==> src/rtl/div_pkg.sv <==
// Shared encodings for the RV32M divide unit: op codes, op decode helpers and FSM states.
package div_pkg;

    localparam logic [1:0] DIV_OP_DIV  = 2'b00;
    localparam logic [1:0] DIV_OP_DIVU = 2'b01;
    localparam logic [1:0] DIV_OP_REM  = 2'b10;
    localparam logic [1:0] DIV_OP_REMU = 2'b11;

    // Bit 0 set means unsigned, bit 1 set means remainder is returned.
    localparam int DIV_OP_UNS_BIT = 0;
    localparam int DIV_OP_REM_BIT = 1;

    typedef enum logic [2:0] {
        DIV_ST_IDLE  = 3'd0,
        DIV_ST_ISSUE = 3'd1,
        DIV_ST_WAIT  = 3'd2,
        DIV_ST_DONE  = 3'd3,
        DIV_ST_DRAIN = 3'd4
    } div_state_t;

    function automatic logic is_signed_op(input logic [1:0] op);
        return ~op[DIV_OP_UNS_BIT];
    endfunction

    function automatic logic is_rem_op(input logic [1:0] op);
        return op[DIV_OP_REM_BIT];
    endfunction

endpackage

==> src/rtl/udiv_core.sv <==
// Unsigned restoring divider: one quotient bit per cycle, rdy pulses with the final result.
module udiv_core #(
    parameter int W = 32
) (
    input  logic         clk,
    input  logic         rst,
    input  logic         vld,
    input  logic [W-1:0] dividend,
    input  logic [W-1:0] divisor,
    output logic         rdy,
    output logic [W-1:0] quotient,
    output logic [W-1:0] remainder
);
    localparam int CW = $clog2(W);

    logic          running;
    logic [CW-1:0] cnt;
    logic [W-1:0]  quo_q;
    logic [W-1:0]  rem_q;
    logic [W-1:0]  div_q;
    logic [W:0]    shifted;
    logic [W:0]    diff;
    logic          fits;

    always_comb begin
        shifted = {rem_q, quo_q[W-1]};
        diff    = shifted - {1'b0, div_q};
        fits    = ~diff[W];
    end

    always_ff @(posedge clk) begin
        if (rst) begin
            running <= 1'b0;
            rdy     <= 1'b0;
            cnt     <= '0;
            quo_q   <= '0;
            rem_q   <= '0;
            div_q   <= '0;
        end else begin
            rdy <= 1'b0;
            if (vld && !running) begin
                running <= 1'b1;
                cnt     <= '0;
                quo_q   <= dividend;
                rem_q   <= '0;
                div_q   <= divisor;
            end else if (running) begin
                rem_q <= fits ? diff[W-1:0] : shifted[W-1:0];
                quo_q <= {quo_q[W-2:0], fits};
                cnt   <= cnt + 1'b1;
                if (cnt == CW'(W - 1)) begin
                    running <= 1'b0;
                    rdy     <= 1'b1;
                end
            end
        end
    end

    assign quotient  = quo_q;
    assign remainder = rem_q;

endmodule

==> src/rtl/div_unit.sv <==
// RV32M DIV/DIVU/REM/REMU wrapper: sign handling, special cases and flush around udiv_core.
module div_unit
    import div_pkg::*;
#(
    parameter int XLEN = 32,
    parameter int RD_W = 5
) (
    input  logic            clk,
    input  logic            rst,
    input  logic            vld_i,
    input  logic [1:0]      op_i,
    input  logic [XLEN-1:0] rs1_i,
    input  logic [XLEN-1:0] rs2_i,
    input  logic [RD_W-1:0] rd_idx_i,
    input  logic            flush_i,
    output logic            busy_o,
    output logic            wb_vld_o,
    output logic [XLEN-1:0] res_o,
    output logic [RD_W-1:0] rd_idx_o
);
    localparam logic [XLEN-1:0] MIN_NEG = {1'b1, {(XLEN-1){1'b0}}};

    div_state_t      state, state_nxt;
    logic            accept;
    logic            op_signed, op_rem, special;
    logic [XLEN-1:0] abs_a, abs_b, special_res;

    logic [1:0]      op_q;
    logic            neg_q, neg_r;
    logic [XLEN-1:0] a_q, b_q;
    logic [RD_W-1:0] rd_q;

    logic            core_vld, core_rdy, capture;
    logic [XLEN-1:0] core_quo, core_rem, core_sel, core_fix;

    always_comb begin
        accept      = vld_i && (state == DIV_ST_IDLE);
        op_signed   = is_signed_op(op_i);
        op_rem      = is_rem_op(op_i);
        abs_a       = (op_signed && rs1_i[XLEN-1]) ? (~rs1_i + 1'b1) : rs1_i;
        abs_b       = (op_signed && rs2_i[XLEN-1]) ? (~rs2_i + 1'b1) : rs2_i;
        special     = 1'b0;
        special_res = '0;
        if (rs2_i == '0) begin
            special     = 1'b1;
            special_res = op_rem ? rs1_i : '1;
        end else if (op_signed && rs1_i == MIN_NEG && rs2_i == '1) begin
            special     = 1'b1;
            special_res = op_rem ? '0 : MIN_NEG;
        end
    end

    always_comb begin
        core_sel = is_rem_op(op_q) ? core_rem : core_quo;
        core_fix = (is_rem_op(op_q) ? neg_r : neg_q) ? (~core_sel + 1'b1) : core_sel;
        core_vld = (state == DIV_ST_ISSUE) && !flush_i;
        capture  = (state == DIV_ST_WAIT) && core_rdy && !flush_i;
        busy_o   = (state != DIV_ST_IDLE);
        wb_vld_o = (state == DIV_ST_DONE);
    end

    always_ff @(posedge clk) begin
        if (rst) state <= DIV_ST_IDLE;
        else     state <= state_nxt;
    end

    // A flush that meets core rdy in WAIT has nothing left to drain, so it returns to IDLE.
    always_comb begin
        state_nxt = state;
        case (state)
            DIV_ST_IDLE:  if (vld_i) state_nxt = special ? DIV_ST_DONE : DIV_ST_ISSUE;
            DIV_ST_ISSUE: state_nxt = flush_i ? DIV_ST_IDLE : DIV_ST_WAIT;
            DIV_ST_WAIT: begin
                if (core_rdy)     state_nxt = flush_i ? DIV_ST_IDLE : DIV_ST_DONE;
                else if (flush_i) state_nxt = DIV_ST_DRAIN;
            end
            DIV_ST_DONE:  state_nxt = DIV_ST_IDLE;
            DIV_ST_DRAIN: if (core_rdy) state_nxt = DIV_ST_IDLE;
            default:      state_nxt = DIV_ST_IDLE;
        endcase
    end

    always_ff @(posedge clk) begin
        if (rst) begin
            op_q     <= '0;
            neg_q    <= 1'b0;
            neg_r    <= 1'b0;
            a_q      <= '0;
            b_q      <= '0;
            rd_q     <= '0;
            res_o    <= '0;
            rd_idx_o <= '0;
        end else begin
            if (accept) begin
                op_q  <= op_i;
                rd_q  <= rd_idx_i;
                neg_q <= op_signed & (rs1_i[XLEN-1] ^ rs2_i[XLEN-1]);
                neg_r <= op_signed & rs1_i[XLEN-1];
                a_q   <= abs_a;
                b_q   <= abs_b;
                if (special) begin
                    res_o    <= special_res;
                    rd_idx_o <= rd_idx_i;
                end
            end
            if (capture) begin
                res_o    <= core_fix;
                rd_idx_o <= rd_q;
            end
        end
    end

    udiv_core #(.W(XLEN)) u_core (
        .clk       (clk),
        .rst       (rst),
        .vld       (core_vld),
        .dividend  (a_q),
        .divisor   (b_q),
        .rdy       (core_rdy),
        .quotient  (core_quo),
        .remainder (core_rem)
    );

endmodule

==> config.mk <==
export PLATFORM = ihp-sg13g2
export DESIGN_NAME = div_unit
export DESIGN_NICKNAME = d
export VERILOG_FILES = /design/src/rtl/div_pkg.sv /design/src/rtl/udiv_core.sv /design/src/rtl/div_unit.sv
export SDC_FILE = /design/constraint.sdc
export NUM_CORES = 1
export LEC_CHECK = 0
export ABC_AREA = 1
export BUFFER_PORTS_ARGS = -buffer_cell sg13g2_buf_4
export CAP_MARGIN = 20
export CELL_PAD_IN_SITES_DETAIL_PLACEMENT = 0
export CELL_PAD_IN_SITES_GLOBAL_PLACEMENT = 1
export CORE_ASPECT_RATIO = 1.4
export CORE_MARGIN = 17
export CORE_UTILIZATION = 30
export CTS_BUF_LIST = sg13g2_buf_4
export DETAILED_ROUTE_END_ITERATION = 16
export GPL_ROUTABILITY_DRIVEN = 0
export PLACE_DENSITY_LB_ADDON = 0.1
export REMOVE_ABC_BUFFERS = 1
export SLEW_MARGIN = 10
export SYNTH_ARGS = -nofsm -noshare
export SYNTH_HDL_FRONTEND = slang
export SYNTH_SLANG_ARGS = --single-unit
==> constraint.sdc <==
create_clock -name clk -period 5 [get_ports clk]
set_clock_uncertainty 0.2 [all_clocks]
set_input_delay 0.5 -clock clk [delete_from_list [all_inputs] [get_ports clk]]
set_output_delay 0.5 -clock clk [all_outputs]
set_load 0.02 [all_outputs]
==> results of run 1 <==
[stage by stage]
stage          hold slack [ns]  worst slack (ns)  power (W)
2_1_floorplan           0.0657             0.452    0.00506
3_3_place_gp            0.0815             0.592    0.00597
3_5_place_dp            0.0818             0.504    0.00597
4_1_cts                0.00775             0.911    0.00687
5_1_grt                0.00194             0.182    0.00739
6_report                0.0732             0.572    0.00681
[flip-flops by register name, summed over array words and instances (netlist names)]
register / cells
a_q: 32
b_q: 32
res_o: 32
u_core.div_q: 32
u_core.quotient: 32
u_core.remainder: 32
rd_idx_o: 5
rd_q: 5
u_core.cnt: 5
state: 3
neg_q: 1
neg_r: 1
op_q: 1
u_core.rdy: 1
u_core.running: 1
[metal layers]
metal	vias up	global-route usage [%]	share of wire (%)
Metal1	6694	-	-
Metal2	5387	17.4	53
Metal3	104	12.2	46
Metal4	4	0.0418	1.0
Metal5	-	0	0.037
[worst max-delay path, delay by kind of cell]
family | cells | cell delay [ns]
buffers and inverters | 10 | 1.15
AND/OR/NAND/NOR | 24 | 2.59
AO/OA/AOI/OAI | 2 | 0.27
[how the worst max path moves through the flow]
stage	endpoint	slack, ns	depth (start not counted)
after floorplan	res_o[11]	0.45	11
after global placement	res_o[19]	0.59	35
after detailed placement	res_o[21]	0.50	35
after CTS	u_core.remainder[12]	0.91	41
after global routing	res_o[19]	0.18	36
final	res_o[19]	0.57	36
[kinds of logic after synthesis]
group           after synthesis
compound gates              564
simple gates                596
buf+inv                     272
xor+xnor                     90
flops                       215
other cells                   1
[power groups by stage]
stage	Sequential (W)	Combinational [W]	Clock [W]
6_report	0.00295	0.00299	0.000874
2_1_floorplan	0.00295	0.00211	0
4_1_cts	0.00295	0.00301	0.000899
3_5_place_dp	0.00299	0.00299	0
5_1_grt	0.00298	0.00342	0.000983
3_3_place_gp	0.00298	0.00298	0
[placed cells by master, fill, tap and decap left out, drive strengths merged]
cell type,netlist,layout
nor2,141,141
nand4,9,9
nand2b,36,36
nor4,4,4
nand2,236,236
a21o,15,15
and2,6,6
nor2b,23,23
inv,164,195
xor2,21,21
buf,106,312
nand3b,6,6
a21oi,280,280
a22oi,41,41
o21ai,210,210
a221oi,18,18
and3,1,1
xnor2,69,69
tiehi,1,215
nor3,22,22
dfrbpq,215,215
dlygate4sd3,0,1
nand3,112,112
[final cells by class]
class / count / area, µm² / area share [%]
repair buffers: 264 / 2750 / 9.64
tie cells: 215 / 1560 / 5.48
multi-input cells: 1250 / 11700 / 41.2
clock buffers: 49 / 711 / 2.50
clock inverters: 31 / 210 / 0.739
flip-flops and latches: 215 / 10500 / 37.0
inverters: 164 / 991 / 3.48
==> impl_metrics.ini, run 1 <==
[floorplanning]
core_area_um2 = 81400
die_width_um = 277
initial_core_util_pct = 30.4
placement_rows = 89
floorplan.die_area_um2 = 103000
design.portCount = 114
die_height_um = 374
tapcell.inserted = 0

[sta]
setup_viol_count_final = 0
period_needed_ns = 4.43
setup_repair_after_global_routing_missed_its_margin = no
finalHoldViolCount = 0
fin_crit_sh_pct = 88.6
max_freq_mhz = 226
max_fanout_violation_count = 0
setup-tns-final_ns = 0
final-max-slew-violation-count = 0
worst_pin_slew_ns = 0.434
slew_headroom_pct = 82.7

[yosys]
synth.mux.area_fraction_pct = 0
synth-seq-cells = 215
synth-main-ff-cell = dfrbpq_1
avgSynthCellArea_um2 = 14.2
synthSimpleGateAreaFrac_pct = 20.4
leading_post_synthesis_cells_by_cell_area = dfrbpq_1, a21oi_1, o21ai_1
synth_area_um2 = 24700
netlist_top_cells_count = a21oi_1, nand2_1, dfrbpq_1, o21ai_1, inv_1
yosysSeqAreaShare_pct = 42.6
synthMostInstantiatedCell = a21oi_1
yosysWarningCount = 1
yosys.area_share.xor_xnor_pct = 5.28
synth-compound-area-share_pct = 21.7
synth_top_area_cell = dfrbpq_1
count_of_unique_library_cells_instantiated_by_yosys = 37
netlist_instances = 1738
synth_top_cell_area_share_pct = 42.6
synth_comb_area_leader = compound AO/OA/AOI/OAI gates

[pwr]
ir_worst_vdd_uv = 7960
powerDensity_nw_per_um2 = 239
pwr-share-clk_pct = 12.8
switching_share_pct = 38.4
power.static_leakage_nw = 3370
power.switching_w = 0.00261
seq_power_share_pct = 43.2
power.internal_w = 0.00420
combinationalPowerShare_pct = 43.9

[final_layout]
fill_cells = 5530
final_util_pct = 35.0
finish.net_count = 2234
layout.cells.non_filler = 2188
final_layout_size_suffix_gt1_share_pct = 12.2
area_growth_pct = 15.2
diodes = 0
final_design_area_no_fill_um2 = 28500

[cts]
cts_made_buffers = 49
cts_max_path_buffers = 3
htree_levels = 3
clk_latency_ns = 0.42
cts_root_buffer = buf_4
postCtsHoldBufs = 0
cts.repair.resized = 0
cts.sinks = 215
cts_setup_buffers = 0
cts_tree = done
worst_setup_hold_path_clk_slew_ns = 0.05

[route]
antenna_violating_nets_post_route = 0
remaining_drc_errors = 0
firstDrtPassIters = 4
vias_per_cell = 5.57
routed_wire_length_per_instance_um = 25.9
drt_wl_total_um = 56600
metal2_wire_length_um = 30100
metal4WireLength_um = 572
drt_iter0_drc = 431
metal3_length_um = 26000
detailroute.via_count = 12200

[global_route]
global_route_total_usage_across_every_layer_pct = 7.28
antenna_found_initial = 0
grt_pass1_wl_um = 87200
globalRoute.totalOverflow = 0
grt_pass1_vias = 13100
grt_max_degree = 9

[flow_run]
timing.max_cap.violations = 0

[worst_setup_path]
cp-end-kind = flip-flop
timing.rr.start = u_core.remainder[0]
cp_slowest_stage_delay_ns = 0.36
cp.required_ns = 5.09
worstReg2RegEnd = u_core.remainder[12]
critical_path.startpoint = rs1_i[0]
critical_path.most_common_cell = nor2_2
worst_path_max_delay_cell = dlygate4sd3_1
crit_type = in -> reg
kind_of_start_point_of_the_critical_path = input pin
timing.critical_path.fanout_max = 8
cp.arrival_ns = 4.51
worst-r2r-cell-count = 41
worst_case_register_to_register_setup_slack_ns = 0.96

[placement]
port_buffers = 113
hpwl_um = 46300
place_inst = 2107
placed_cell_area_um2 = 27500

[hold_path]
min_delay_path_depth = 3
hold-path-endpoint = rd_q[2]
worstHoldPathType = in -> reg
source_of_the_worst_hold_timing_path = rd_idx_i[2]

[run_status]
run_status = completed
Power figures use the tool's default switching activity.
==> inputs of run 2 (changes only) <==
--- a/config.mk
+++ b/config.mk
@@ -10,7 +10,6 @@
 export CAP_MARGIN = 20
 export CELL_PAD_IN_SITES_DETAIL_PLACEMENT = 0
 export CELL_PAD_IN_SITES_GLOBAL_PLACEMENT = 1
-export CORE_ASPECT_RATIO = 1.4
 export CORE_MARGIN = 17
 export CORE_UTILIZATION = 30
 export CTS_BUF_LIST = sg13g2_buf_4
==> run 2 against run 1 <==
  * Total power grew 0.13%
  * Design area increased by 0.35%
  * Largest cell class unchanged
  * Core utilization grew 0.19 points
  * Highest routed layer is now Metal4
==> impl_metrics.ini, run 2 (synthesis gave the netlist of run 1 again) <==
[cts]
postCtsHoldBufs = 0
clk_latency_ns = 0.42
cts_setup_buffers = 0
cts_max_path_buffers = 3
cts.sinks = 215
cts_tree = done
htree_levels = 3
cts_root_buffer = buf_4
cts_made_buffers = 53
cts.repair.resized = 0
worst_setup_hold_path_clk_slew_ns = 0.04

[final_layout]
final_layout_size_suffix_gt1_share_pct = 12.2
finish.net_count = 2241
diodes = 0
final_util_pct = 35.2
fill_cells = 5529
layout_commonest_cell = a21oi_1
final_cell_mix = a21oi_1, nand2_1, dfrbpq_1, tiehi, o21ai_1
area_growth_pct = 15.6
layout.cells.non_filler = 2191

[global_route]
grt_pass1_vias = 13000
globalRoute.totalOverflow = 0
grt_max_degree = 9
global_route_total_usage_across_every_layer_pct = 7.35
grt_pass1_wl_um = 89200
antenna_found_initial = 0

[sta]
finalHoldViolCount = 0
fin_crit_sh_pct = 85.9
period_needed_ns = 4.30
max_fanout_violation_count = 0
worst_pin_slew_ns = 0.348
final-max-slew-violation-count = 0
setup_viol_count_final = 0
max_freq_mhz = 233
hold_ws_ns = 0.0763
final_critical_path_setup_slack_ns = 0.705
setup_repair_after_global_routing_missed_its_margin = no
slew_headroom_pct = 86.1
setup-tns-final_ns = 0

[floorplanning]
die_width_um = 321
design.portCount = 114
core_area_um2 = 81200
die_height_um = 321
tapcell.inserted = 0
placement_rows = 75
floorplan.die_area_um2 = 103000
initial_core_util_pct = 30.4

[worst_setup_path]
cp.arrival_ns = 4.37
cp-end-kind = flip-flop
critPathTopFamily = simple AND/OR/NAND/NOR gates
critical_path.most_common_cell = nor2_2
crit_type = in -> reg
cp.required_ns = 5.08
kind_of_start_point_of_the_critical_path = input pin
timing.critical_path.buf_inv = 11
worst_path_max_delay_cell = dlygate4sd3_1
timing.rr.start = u_core.remainder[0]
timing.critical_path.fanout_max = 8
cp_slowest_stage_delay_ns = 0.36
critical_path.startpoint = rs1_i[0]

[placement]
place_inst = 2107
port_buffers = 113
place_worst_setup_slack_ns = 0.689
hpwl_um = 46900

[route]
metal3_length_um = 25000
metal2_wire_length_um = 32300
drt_wl_total_um = 57600
detailroute.via_count = 12300
firstDrtPassIters = 4
routed_wire_length_per_instance_um = 26.3
drt_iter0_drc = 406
antenna_violating_nets_post_route = 0
vias_per_cell = 5.60
remaining_drc_errors = 0
metal4WireLength_um = 358

[hold_path]
source_of_the_worst_hold_timing_path = rd_idx_i[1]
worstHoldPathType = in -> reg

[flow_run]
timing.max_cap.violations = 0

[run_status]
run_status = completed

[pwr]
power.static_leakage_nw = 3360
powerDensity_nw_per_um2 = 239
ir_worst_vdd_uv = 6590
## run 2: area by class of cell
type                       count  area, µm²  area share (%)
multi-input combinational   1250      11700            41.0
sequential                   215      10500            36.9
timing repair buffer         267       2790            9.78
tie                          215       1560            5.46
inverter                     164        991            3.47
clock buffer                  57        827            2.89
clock inverter                23        145           0.508
## run 2: metal layers
metal / share of wire, % / GRT usage (%) / up-vias
Metal1: - / - / 6709
Metal2: 56 / 18.0 / 5496
Metal3: 43 / 12.0 / 56
Metal4: 0.62 / 0 / 0
Metal5: 0 / 0 / -
## run 2: through the flow
| stage | power (W) | cell area (µm²) |
|---|---|---|
| detailed placement | 0.00597 | 27500 |
| global route | 0.00743 | 28600 |
| floorplan | 0.00506 | 24800 |
| finish | 0.00682 | 28600 |
| global placement | 0.00595 | 27500 |
| CTS | 0.00689 | 28500 |
## run 2: worst paths after layout
| path | to | slack [ns] | cells after the start |
|---|---|---|---|
| worst min register to register | u_core.div_q[31] | 0.09 | 2 |
| worst max-delay path | res_o[13] | 0.70 | 38 |
| worst max register to register | u_core.remainder[16] | 0.77 | 41 |
| worst min-delay path | rd_q[1] | 0.08 | 3 |
## run 2: power by group
part | switching [W] | internal [W]
clock network | 0.000470 | 0.000435
registers | 0.000173 | 0.00278
logic | 0.00192 | 0.00103
## run 2: tightest hold or removal path, stage by stage
cell	delay, ns
buf_4	0.06
inv_1	0.05
a21oi_1	0.06
